### src/rtl/keypad_scan_pkg.sv
// Shared constants, state encoding and helpers for the 16-key pad scanner.
package keypad_scan_pkg;

  localparam int IDX_W    = 4;
  localparam int NUM_KEYS = 16;
  localparam int CNT_W    = 4;

  typedef logic [1:0] state_t;

  localparam state_t ST_SCAN    = 2'd0;
  localparam state_t ST_CONFIRM = 2'd1;
  localparam state_t ST_EMIT    = 2'd2;
  localparam state_t ST_RELEASE = 2'd3;

  // Next index in scan order; the 4-bit width makes 15 wrap to 0.
  function automatic logic [IDX_W-1:0] next_idx(input logic [IDX_W-1:0] idx);
    return idx + IDX_W'(1);
  endfunction

endpackage

### src/rtl/sync_2ff.sv
// Generic 1-bit two-flop synchronizer, resets to 0.
module sync_2ff (
  input  logic clk,
  input  logic rst_n,
  input  logic i_d,
  output logic o_q
);

  logic r_meta;
  logic r_sync;

  // Two back-to-back flops to resolve metastability on the async input.
  always_ff @(posedge clk or negedge rst_n) begin
    if (!rst_n) begin
      r_meta <= 1'b0;
      r_sync <= 1'b0;
    end else begin
      r_meta <= i_d;
      r_sync <= r_meta;
    end
  end

  assign o_q = r_sync;

endmodule

### src/rtl/keypad_scanner_16.sv
// Scans a 16-key pad one index at a time, debounces press and release on the
// shared sense line, and offers one key code per press on a valid/ready port.
module keypad_scanner_16 #(
  parameter int SETTLE_CYCLES = 4,
  parameter int DEBOUNCE      = 3
) (
  input  logic       clk,
  input  logic       rst_n,
  input  logic       enable,
  input  logic       sense_in,
  output logic [3:0] scan_idx,
  output logic       scan_active,
  output logic       key_valid,
  output logic [3:0] key_code,
  input  logic       key_ready
);

  import keypad_scan_pkg::*;

  localparam int DW_W = (SETTLE_CYCLES > 1) ? $clog2(SETTLE_CYCLES) : 1;
  localparam logic [DW_W-1:0]  LAST_DWELL = DW_W'(SETTLE_CYCLES - 1);
  localparam logic [CNT_W-1:0] DEB_TARGET = CNT_W'(DEBOUNCE);

  state_t             r_state;
  logic [IDX_W-1:0]   r_idx;
  logic [IDX_W-1:0]   r_cand;
  logic [DW_W-1:0]    r_dwell;
  logic [CNT_W-1:0]   r_cnt;

  logic               w_sense_s;
  logic               w_run;
  logic               w_tick;
  logic [CNT_W-1:0]   w_cnt_inc;

  sync_2ff u_sense_sync (
    .clk   (clk),
    .rst_n (rst_n),
    .i_d   (sense_in),
    .o_q   (w_sense_s)
  );

  // The dwell timer only pauses when scanning is idle-disabled; a press in
  // progress keeps its timing regardless of enable.
  assign w_run     = !((r_state == ST_SCAN) && !enable);
  assign w_tick    = w_run && (r_dwell == LAST_DWELL);
  assign w_cnt_inc = r_cnt + CNT_W'(1);

  // Dwell counter: 0..SETTLE_CYCLES-1, tick on the last value.
  always_ff @(posedge clk or negedge rst_n) begin
    if (!rst_n) begin
      r_dwell <= '0;
    end else if (w_run) begin
      r_dwell <= w_tick ? '0 : r_dwell + DW_W'(1);
    end
  end

  // Scan / confirm / emit / release sequencing, all decisions on dwell ticks
  // except the consumer handshake.
  always_ff @(posedge clk or negedge rst_n) begin
    if (!rst_n) begin
      r_state <= ST_SCAN;
      r_idx   <= '0;
      r_cand  <= '0;
      r_cnt   <= '0;
    end else begin
      case (r_state)
        ST_SCAN: begin
          if (w_tick) begin
            if (w_sense_s) begin
              r_cand  <= r_idx;
              r_cnt   <= CNT_W'(1);
              r_state <= (DEBOUNCE == 1) ? ST_EMIT : ST_CONFIRM;
            end else begin
              r_idx <= next_idx(r_idx);
            end
          end
        end
        ST_CONFIRM: begin
          if (w_tick) begin
            if (w_sense_s) begin
              r_cnt <= w_cnt_inc;
              if (w_cnt_inc == DEB_TARGET) begin
                r_state <= ST_EMIT;
              end
            end else begin
              // Sense dropped before the press was accepted: a glitch.
              r_idx   <= next_idx(r_cand);
              r_state <= ST_SCAN;
            end
          end
        end
        ST_EMIT: begin
          if (key_ready) begin
            r_cnt   <= '0;
            r_state <= ST_RELEASE;
          end
        end
        default: begin
          if (w_tick) begin
            if (!w_sense_s) begin
              r_cnt <= w_cnt_inc;
              if (w_cnt_inc == DEB_TARGET) begin
                r_idx   <= next_idx(r_cand);
                r_state <= ST_SCAN;
              end
            end else begin
              r_cnt <= '0;
            end
          end
        end
      endcase
    end
  end

  assign scan_idx    = r_idx;
  assign scan_active = (r_state == ST_SCAN);
  assign key_valid   = (r_state == ST_EMIT);
  assign key_code    = r_cand;

endmodule

### config.mk
export PLATFORM = ihp-sg13g2
export DESIGN_NAME = keypad_scanner_16
export DESIGN_NICKNAME = d
export VERILOG_FILES = /design/src/rtl/keypad_scan_pkg.sv /design/src/rtl/sync_2ff.sv /design/src/rtl/keypad_scanner_16.sv
export SDC_FILE = /design/constraint.sdc
export NUM_CORES = 1
export LEC_CHECK = 0
export CAP_MARGIN = 20
export CORE_AREA = 20 20 83 86
export DETAILED_ROUTE_END_ITERATION = 8
export DIE_AREA = 0 0 103 106
export DONT_BUFFER_PORTS = 1
export GPL_TIMING_DRIVEN = 0
export PLACE_DENSITY = 0.67
export SYNTH_ARGS = -nofsm -noshare
export SYNTH_HDL_FRONTEND = slang
export SYNTH_SLANG_ARGS = --single-unit
### constraint.sdc
create_clock -name clk -period 1.45 [get_ports clk]
set_input_delay 0 -clock clk [delete_from_list [all_inputs] [get_ports clk]]
set_output_delay 0 -clock clk [all_outputs]
set_load 0.05 [all_outputs]
* Word-level counts from Yosys, hierarchy flattened
Index checks and enable logic that the tools add are counted.
Cells by class: add/sub/neg operators 4, equal/unequal tests 11, order comparisons 0, muxes and demuxes 27, divide/modulo/power cells 0, multipliers 0, shift-type cells 0, bitwise gates (word level) 2, reductions and logical operators 12
Operator list (number):
- $mux 4 | 14
- $pmux 4 s3 | 2
- $mux 2 | 10
- $add 4x1->4 const B | 3
- $ne 2x1->1 const B | 4
- $reduce_and 8->1 | 1
- $pmux 2 s3 | 1
- $reduce_and 6->1 | 1
- $eq 2x2->1 const B | 2
- $eq 4x2->1 const B | 1
- $ne 4x4->1 const B | 1
- $reduce_and 4->1 | 1
- $reduce_bool 4->1 | 1
- $ne 3x3->1 const B | 1
- $reduce_and 3->1 | 1
- $reduce_bool 3->1 | 1
- $add 2x1->2 const B | 1
- $eq 2x1->1 const B | 1
- $logic_and 1x1->1 | 2
- $logic_not 1->1 | 2
- $logic_not 2->1 | 1
- $ne 2x2->1 const B | 1
- $not 1->1 | 2
- $reduce_bool 2->1 | 1
Storage, ports and cells: bits in read-only memories 0, word-level logic and storage cells 63, memories 0, register bits 18, bits in latches 0, bits in writable memories 0

* Logic depth before layout (Yosys ltp)
Gate-level depths: netlist of run 1.
depth in word-level cells 6, gate-level depth with buffers 8

* Modules after synthesis
From an unflattened synthesis of run 1, not the netlist that was laid out.
Unflattened totals: cells, all modules 109, area, all modules 1848.7 sq um
By module, submodules not included:
- keypad_scanner_16 | seq. area each 783.8 sq um, cells an instance 107, instances 1, area an instance 1750.7 sq um
- sync_2ff | seq. area each 98.0 sq um, cells an instance 2, instances 1, area an instance 98.0 sq um

* Worst setup path before layout of run 1
OpenSTA, ideal clock, no wires.
path type register to register, start point reg r_state[0], end point reg r_cand[0] (netlist: key_code[0]), stages on the path, launching flop included 8, buffers on the path 3, path slack 539 ps, data required time 1328 ps, library setup time 122 ps, arrival 789 ps, clock period less this slack 911 ps, cell sequence dfrbpq_1 > buf_8 > or2_1 > buf_4 > inv_8 > nand3_1 > buf_4 > mux2_1
On the way: word-level cells in the longest chain between the ends 5
RTL lines:
- start, declared | line keypad_scanner_16.sv:24 | state_t r_state;
- start signal, assigned | line keypad_scanner_16.sv:72 | r_state <= (DEBOUNCE == 1) ? ST_EMIT : ST_CONFIRM;
- $logic_not 2->1 *
- net scan_active | line keypad_scanner_16.sv:12 | output logic scan_active,
- $logic_and 1x1->1 | line keypad_scanner_16.sv:44 | assign w_run = !((r_state == ST_SCAN) && !enable);
- $logic_not 1->1 | line keypad_scanner_16.sv:44
- $logic_and 1x1->1 | line keypad_scanner_16.sv:45 | assign w_tick = w_run && (r_dwell == LAST_DWELL);
- $reduce_and 3->1 (no source line) *
- end signal, assigned | line keypad_scanner_16.sv:70 | r_cand <= r_idx;
- end, declared | line keypad_scanner_16.sv:26 | logic [IDX_W-1:0] r_cand;
The timed path passes the listed nets; every way through them passes the cells marked *. A chain may end at the register's enable or synchronous reset.

* Worst setup path after layout of run 1
Ends and elaborated chain as after synthesis.

==> impl_metrics.json, run 1 <==
{
  "run_status": "complete, no violations",
  "syn_avg_cell_area_um2": 15.87,
  "grt_max_degree": 19,
  "rsz0062_at_grt": "false",
  "drive_gt1_share_pct": 9.353,
  "min_path_type": "in -> reg",
  "synth_top_area_cell": "dfrbpq_1",
  "drt_iter0_drc": 93,
  "cts_made_buffers": 5,
  "grt.total_usage_pct": 4.932,
  "worst_slack_ps": 156.2,
  "grt_antenna_before_repair": 0,
  "viasPerCell": 6.360,
  "cts_tree": "built",
  "cts-root-buf": "buf_2",
  "drt_wl_total_mm": 3.428,
  "p_sw_share_pct": 38.27,
  "vias": 884,
  "grt_overflow_total": 0,
  "gp_congestion": 0.4810,
  "synth.area.top_cells": "dfrbpq_1 45%, o21ai_1 6.5%, nand3_1 4.6%",
  "pre_cts_slack_ps": 82.06,
  "portBuffers": 0,
  "first_pass_iters": 4,
  "synth_cell_type_count": 28,
  "leakagePower_uw": 0.1149,
  "cp_max_fo": 8,
  "p_per_area_nw_per_um2": 1077,
  "cp-end-kind": "register",
  "worst_slew_pin_slew_ps": 447.7,
  "die_area_um2": 10920,
  "synth_compound_area_share_pct": 16.07,
  "placed_cells": 126,
  "io_pins": 15,
  "switchingPower_uw": 870.4,
  "slew_viol_final": 0,
  "combPwrFrac_pct": 35.7,
  "dp_hpwl_mm": 2.448,
  "yosysWarnings": 1,
  "areaGrowthSynthToFinish_pct": 8.178,
  "clk_pin_slew_ps": 60,
  "drcViolationCount": 0,
  "grt_pass1_vias": 895,
  "irDropWorstVdd_v": 0.005454,
  "syn_inst": 123,
  "clock_latency_ps": 190,
  "fin_crit_sh_pct": 89.23,
  "clkPwrFrac_pct": 8.1,
  "core-area_um2": 3774,
  "n_fill_cell": 213,
  "die_w_um": 103,
  "cp.required_ps": 1520,
  "synth-seq-cells": 18,
  "final_nets": 144,
  "synth_comb_area_leader": "simple AND/OR/NAND/NOR gates",
  "grt_pass1_wl_mm": 5.745,
  "synth-simple-area-share_pct": 26.12,
  "cts_max_level": 2,
  "timing.fmax_ghz": 0.7729,
  "ant_nets": 0,
  "worstSetupStartpointType": "register",
  "clock_sinks": 18,
  "crit_arrival_ps": 1370,
  "seq_area_frac_synth_pct": 45.17,
  "synth_area_um2": 1952,
  "syn-num-nets": 128,
  "power.internal_uw": 1404,
  "setup_tns_ps": 0,
  "setup_viol": 0,
  "wire_per_inst_um": 24.66,
  "r2r_setup_slack_ps": 160,
  "crit_type": "reg -> reg",
  "post-route-util_pct": 55.96,
  "synth.top_cell.area_share_pct": 45.17,
  "synthMuxAreaShare_pct": 2.881,
  "seqPwrFrac_pct": 56.1,
  "cts_setup_buffers": 0,
  "final_cell_count_no_fill": 139,
  "slew_headroom_pct": 82.14,
  "synth_xor_area_share_pct": 2.974,
  "drv_fanout": 0,
  "tapCellCount": 0,
  "cap_violations": 0,
  "holdWs_ps": 16.32,
  "die_height_um": 106,
  "antenna_cells": 0,
  "core.rowCount": 16,
  "skew_ps": 8.879,
  "cts_max_path_buffers": 2,
  "min_period_ps": 1294,
  "finalHoldViolCount": 0,
  "synth-main-ff-cell": "dfrbpq_1",
  "start_util_pct": 51.73
}
## layout make-up
class / instances / area (um2) / share of cell area (%)
Inverter: 8 / 56.25 / 2.663
Multi-Input combinational cell: 93 / 938.0 / 44.42
Buffer: 4 / 76.20 / 3.608
Clock inverter: 2 / 10.89 / 0.5155
Clock buffer: 5 / 45.36 / 2.148
Timing Repair Buffer: 9 / 103.4 / 4.897
Sequential cell: 18 / 881.8 / 41.75
## Yosys cell counts (all sizes together) (5+ instances only)
library cell  count
dfrbpq           18
and2              6
a22oi             5
nor2              6
nand2            11
nand3            10
inv               8
or2               6
nand2b            7
o21ai            14
## power by group through the flow
stage          Sequential [uW]  Clock [uW]  Combinational (uW)
5_1_grt                   1310         212                 903
4_1_cts                   1290         191                 805
6_report                  1280         185                 813
2_1_floorplan             1240           0                 662
3_5_place_dp              1290           0                 788
3_3_place_gp              1290           0                 756
## layer usage
layer,track usage [%],vias up,wire (um)
Metal1,-,477,-
Metal3,7.505,4,1555
Metal5,0,-,2
Metal4,0,2,4
Metal2,13.06,401,1866
## cell families (layout without fill, tap and decap cells)
logic type / after synthesis / in the layout
xor gates and xnor gates: 4 / 4
buffers and inverters: 12 / 28
DFF: 18 / 18
and+or+nand+nor: 56 / 56
muxes: 3 / 3
AOI/OAI and AO/OA: 30 / 30
## worst max-delay path, stage by stage (launching register included)
cell      delay [ps]
dfrbpq_1         210
buf_8             80
buf_1            140
or2_1            110
buf_4             90
buf_2            150
inv_8             80
nand3_1           50
buf_4            110
mux2_1           160
## cells in the final DEF (no fill, tap or decap), types with 6 or more instances in the layout
cell type and count:
dfrbpq_1 18, nand3_1 10, nand2b_1 7, o21ai_1 14, or2_1 6, and2_1 6
nor2_1 6, buf_2 6, nand2_1 11, inv_1 9
## stage by stage
stage	cell area, um2	total power, uW
after detailed placement	1974	2083
after global routing	2112	2428
after floorplan	1952	1905
final	2112	2274
after CTS	2096	2281
after global placement	1952	2044
## worst paths after layout
check	from	to	cells after the start
max in group asynchronous	rst_n	r_cnt[2]	2
hold reg to reg	u_sense_sync.r_meta	u_sense_sync.o_q	0
min in group asynchronous	rst_n	key_code[2]	1
hold / removal	enable	r_state[0]	4
setup / recovery	r_state[0]	key_code[0]	9
setup reg to reg	r_state[0]	key_code[0]	9
## registers in the layout, indices dropped and copies added (netlist names)
| register | flops |
|---|---|
| key_code | 4 |
| r_cnt | 4 |
| r_dwell | 2 |
| r_state | 2 |
| scan_idx | 4 |
| u_sense_sync.o_q | 1 |
| u_sense_sync.r_meta | 1 |
## what timing repair did
item,4_1_cts,5_1_grt
setup endpoints to repair,0,4
hold endpoints to repair,22,0
resized for setup,0,1
hold buffers,4,0
(Power assumes the default switching activity.)
==> run 2, diff against run 1 <==
--- a/config.mk
+++ b/config.mk
@@ -5,13 +5,13 @@
 export SDC_FILE = /design/constraint.sdc
 export NUM_CORES = 1
 export LEC_CHECK = 0
+export BUFFER_PORTS_ARGS = -buffer_cell sg13g2_buf_2
 export CAP_MARGIN = 20
 export CORE_AREA = 20 20 83 86
 export DETAILED_ROUTE_END_ITERATION = 8
 export DIE_AREA = 0 0 103 106
-export DONT_BUFFER_PORTS = 1
 export GPL_TIMING_DRIVEN = 0
-export PLACE_DENSITY = 0.67
+export PLACE_DENSITY = 0.72
 export SYNTH_ARGS = -nofsm -noshare
 export SYNTH_HDL_FRONTEND = slang
 export SYNTH_SLANG_ARGS = --single-unit
==> impl_metrics.json, run 2 (synthesized netlist as in run 1, its figures left out) <==
{
  "run_status": "complete, no violations",
  "skew_ps": 9.186,
  "clk_pin_slew_ps": 60,
  "critical_path.max_stage_delay_ps": 210,
  "antenna_cells": 0,
  "core.rowCount": 16,
  "path_buf_inv": 6,
  "grt.total_usage_pct": 4.643,
  "grt_pass1_vias": 898,
  "cts_max_path_buffers": 2,
  "p_per_area_nw_per_um2": 1070,
  "worstSetupStartpointType": "register",
  "leakagePower_uw": 0.1082,
  "drv_fanout": 0,
  "r2r_setup_slack_ps": 130,
  "cts_made_buffers": 5,
  "tapCellCount": 0,
  "min_period_ps": 1319,
  "slew_headroom_pct": 90.61,
  "vias": 920,
  "cap_violations": 0,
  "pre_cts_slack_ps": 137.8,
  "die_area_um2": 10920,
  "cts_max_level": 2,
  "cp_slowest_cell": "buf_1",
  "drcViolationCount": 0,
  "crit_arrival_ps": 1390,
  "timing.fmax_ghz": 0.7579,
  "clock_sinks": 18,
  "viasPerCell": 6.093,
  "die_w_um": 103,
  "rsz0062_at_grt": "false",
  "critPathTopFamily": "buffers and inverters",
  "dp_hpwl_mm": 2.568,
  "core-area_um2": 3774,
  "final_nets": 156,
  "start_util_pct": 51.73,
  "setup_viol": 0,
  "grt_max_degree": 9,
  "crit_path_cell_trace": "buf_8, buf_1, or2_1, buf_4, buf_1, inv_8, nand3_1, buf_4, mux2_1",
  "gp_congestion": 0.4786,
  "fin_crit_sh_pct": 91.00,
  "cp_max_fo": 8,
  "setup_tns_ps": 0,
  "n_fill_cell": 219,
  "grt_overflow_total": 0,
  "grt_pass1_wl_mm": 5.493,
  "grt_antenna_before_repair": 0,
  "portBuffers": 14,
  "areaGrowthSynthToFinish_pct": 12.92,
  "cts-root-buf": "buf_2",
  "ant_nets": 0,
  "irDropWorstVdd_v": 0.009772,
  "die_height_um": 106,
  "wire_per_inst_um": 21.91,
  "min_path_type": "in -> reg",
  "final_cell_mix": "19 x buf_2, 18 x dfrbpq_1, 14 x o21ai_1",
  "fin_total_pwr_uw": 2359,
  "final_common_cell": "buf_2",
  "worst_slew_pin_slew_ps": 235.6,
  "slew_viol_final": 0,
  "drive_gt1_share_pct": 17.22,
  "finalHoldViolCount": 0,
  "io_pins": 15,
  "crit_type": "reg -> reg",
  "drt_iter0_drc": 69,
  "cp.required_ps": 1520,
  "cp-end-kind": "register",
  "drt_wl_total_mm": 3.308,
  "worst_slack_ps": 130.5,
  "cts_tree": "built",
  "first_pass_iters": 4,
  "clock_latency_ps": 190
}
[run 2: cell count changes in the layout (fill, tap and decap cells not counted)]
cell,previous run,this run
buf_1,4,5
dlygate4sd3_1,4,2
buf_2,6,19
[run 2: per-layer routing]
metal   vias up  routed length, um  GRT usage, %
Metal5        -                  5             0
Metal4        2                 71             0
Metal3       19               1427         7.044
Metal2      395               1804         12.32
Metal1      504                  -             -
[run 2: path summary, 6_finish.rpt]
kind | end | cells after the start | startpoint
setup / recovery | key_code[0] | 9 | r_state[0]
max in group asynchronous | r_cnt[2] | 3 | rst_n
hold reg to reg | u_sense_sync.o_q | 0 | u_sense_sync.r_meta
hold / removal | r_dwell[0] | 3 | enable
setup reg to reg | key_code[0] | 9 | r_state[0]
min in group asynchronous | scan_idx[1] | 2 | rst_n
[run 2: through the flow]
stage | hold slack, ps | area, um2 | std cells | util (%)
after floorplan | 32.23 | 1952 | 123 | -
after global placement | 92.13 | 2079 | 137 | 55.10
after detailed placement | 91.59 | 2116 | 142 | 56.06
after CTS | 5.578 | 2188 | 150 | 57.98
after global routing | 33.08 | 2205 | 151 | 58.41
final | 40.23 | 2205 | 151 | 58.41
[run 2: timing repair]
item | in CTS | in global routing
setup buffers | 0 | 0
hold endpoints to repair | 1 | 2
hold buffers | 1 | 1
resized for setup | 0 | 0
[run 2: layout make-up]
class | count | area, um2 | area share (%)
clock inverters | 2 | 10.89 | 0.4938
flip-flops and latches | 18 | 881.8 | 40.00
clock buffers | 5 | 45.36 | 2.058
multi-input cells | 93 | 938.0 | 42.55
repair buffers | 21 | 196.0 | 8.889
plain buffers | 4 | 76.20 | 3.457
inverters | 8 | 56.25 | 2.551
[run 2: power by group]
| part | total, uW | internal [uW] | switching, uW |
|---|---|---|---|
| Clock | 181 | 72.7 | 108 |
| Sequential | 1100 | 949 | 148 |
| Combinational | 1080 | 446 | 634 |
| Total | 2360 | 1470 | 891 |
[run 2: worst reg2reg max path: stages, from the launching register on]
cell and delay [ps]:
dfrbpq_1 200, buf_8 80, buf_1 140, or2_1 110
buf_4 90, buf_1 210, inv_8 60, nand3_1 50
buf_4 110, mux2_1 150
==> run 3, diff against run 2 <==
--- a/config.mk
+++ b/config.mk
@@ -7,11 +7,13 @@
 export LEC_CHECK = 0
 export BUFFER_PORTS_ARGS = -buffer_cell sg13g2_buf_2
 export CAP_MARGIN = 20
-export CORE_AREA = 20 20 83 86
+export CELL_PAD_IN_SITES_DETAIL_PLACEMENT = 1
+export CELL_PAD_IN_SITES_GLOBAL_PLACEMENT = 1
+export CORE_MARGIN = 20
+export CORE_UTILIZATION = 49
 export DETAILED_ROUTE_END_ITERATION = 8
-export DIE_AREA = 0 0 103 106
 export GPL_TIMING_DRIVEN = 0
-export PLACE_DENSITY = 0.72
+export PLACE_DENSITY_LB_ADDON = 0.1
 export SYNTH_ARGS = -nofsm -noshare
 export SYNTH_HDL_FRONTEND = slang
 export SYNTH_SLANG_ARGS = --single-unit
==> impl_metrics.json, run 3 (synthesized netlist as in run 1, its figures left out) <==
{
  "run_status": "complete, no violations",
  "min_path_type": "in -> reg",
  "setup_tns_ps": 0,
  "power.internal_uw": 1470,
  "critPathTopFamily": "buffers and inverters",
  "tapCellCount": 0,
  "placed_cells": 142,
  "core.rowCount": 15,
  "drt_iter0_drc": 70,
  "cts-root-buf": "buf_2",
  "viasPerCell": 6.298,
  "final_common_cell": "buf_2",
  "clk_pin_slew_ps": 60,
  "final_cell_mix": "20 x buf_2, 18 x dfrbpq_1, 14 x o21ai_1",
  "cts_tree": "built",
  "final_cell_count_no_fill": 151,
  "clkPwrFrac_pct": 7.8,
  "drt-metal2-wl_mm": 2.082,
  "cp-end-kind": "register",
  "wire_per_inst_um": 25.15,
  "drv_fanout": 0,
  "core-area_um2": 3565,
  "first_pass_iters": 4,
  "min_period_ps": 1281,
  "crit_path_cell_trace": "buf_8, buf_1, or2_1, buf_4, buf_2, inv_8, nand3_1, buf_4, mux2_1",
  "die_w_um": 103.1,
  "portBuffers": 14,
  "p_per_area_nw_per_um2": 1082,
  "ff2ff_path_depth": 9,
  "grt_antenna_before_repair": 0,
  "grt_pass1_vias": 1009,
  "grt_pass1_wl_mm": 6.156,
  "finalHoldViolCount": 0,
  "critical_path.max_stage_delay_ps": 200,
  "top_layer": "Metal4",
  "die_area_um2": 10630,
  "final_nets": 156,
  "cp_slowest_cell": "dfrbpq_1",
  "hold_depth": 3,
  "wl_metal4_um": 28,
  "crit_arrival_ps": 1350,
  "grt_max_degree": 9,
  "drt_wl_total_mm": 3.797,
  "antenna_cells": 0,
  "dp_hpwl_mm": 2.894,
  "path_buf_inv": 6,
  "irDropWorstVdd_v": 0.009930,
  "cp.required_ps": 1520,
  "r2r_setup_slack_ps": 170,
  "setup_viol": 0,
  "areaGrowthSynthToFinish_pct": 13.01,
  "cp_max_fo": 8,
  "seqPwrFrac_pct": 46.1,
  "clock_latency_ps": 190,
  "switchingPower_uw": 916.8,
  "r2r-end": "key_code[0]",
  "worst_slew_pin_slew_ps": 238.2,
  "rr_startpoint": "r_state[0]",
  "timing.fmax_ghz": 0.7805,
  "die_height_um": 103.1,
  "cap_violations": 0,
  "clock_sinks": 18,
  "whs_endpoint": "r_dwell[0]",
  "rsz0062_at_grt": "false",
  "start_util_pct": 54.76,
  "leakagePower_uw": 0.08259,
  "cts_max_level": 2,
  "cts_made_buffers": 5,
  "drcViolationCount": 0,
  "drive_gt1_share_pct": 17.88,
  "combPwrFrac_pct": 46.1,
  "route.metal3.wl_mm": 1.686,
  "gp_congestion": 0.4720,
  "grt.total_usage_pct": 5.167,
  "grt_overflow_total": 0,
  "crit_top_cell": "buf_4",
  "worst_hold_startpoint": "enable",
  "vias": 951,
  "p_sw_share_pct": 38.41,
  "io_pins": 15,
  "crit_type": "reg -> reg",
  "worstSetupStartpointType": "register",
  "slew_headroom_pct": 90.50,
  "skew_ps": 6.359,
  "slew_viol_final": 0,
  "ant_nets": 0,
  "cts_max_path_buffers": 2,
  "fin_crit_sh_pct": 88.36
}
[run 3: metal layers]
metal | vias up | GRT usage (%)
Metal5 | - | 0
Metal4 | 0 | 0
Metal3 | 10 | 8.475
Metal2 | 443 | 12.73
Metal1 | 498 | -
[run 3: cell type report]
cell class | instances | area, um2
buffer | 4 | 76.20
clock buffer | 5 | 45.36
clock inverter | 2 | 10.89
sequential | 18 | 881.8
timing repair buffer | 21 | 197.8
fill | 239 | 1359
inverter | 8 | 56.25
multi-input combinational | 93 | 938.0
[run 3: power groups by stage]
stage | sequential, uW | clock (uW) | combinational, uW
2_1_floorplan | 1240 | 0 | 662
3_3_place_gp | 1100 | 0 | 1050
3_5_place_dp | 1110 | 0 | 1100
4_1_cts | 1100 | 194 | 1110
5_1_grt | 1120 | 210 | 1210
6_report | 1100 | 187 | 1100
[run 3: tightest hold or removal path, cell delays in order]
cell	delay [ps]
buf_2	90
nor2_1	70
xnor2_1	70
[run 3: stage by stage]
step	area, um2	hold slack [ps]	setup WS [ps]	total power (uW)	util [%]
after detailed placement	2116	91.87	80.59	2208	59.34
after CTS	2188	5.027	67.18	2398	61.37
after global placement	2079	92.10	399.0	2146	58.32
after global routing	2206	77.94	71.64	2536	61.88
after floorplan	1952	32.23	539.0	1905	-
final	2206	67.52	168.8	2387	61.88
[run 3: worst max-delay path by stage]
stage,to,start,slack [ps],cells past startpoint
after floorplan,key_code[0],r_state[0],540,7
after global placement,r_cnt[1],r_dwell[0],400,4
after detailed placement,key_code[0],r_state[0],80,9
after CTS,key_code[0],r_state[0],70,9
after global routing,key_code[0],r_state[0],70,9
final,key_code[0],r_state[0],170,9
[run 3: timing repair]
item / CTS / global route
resized for setup: 0 / 1
hold buffers: 1 / 1
endpoints found under the hold margin: 1 / 2
setup buffers: 0 / 0
setup endpoints to repair: 0 / 2
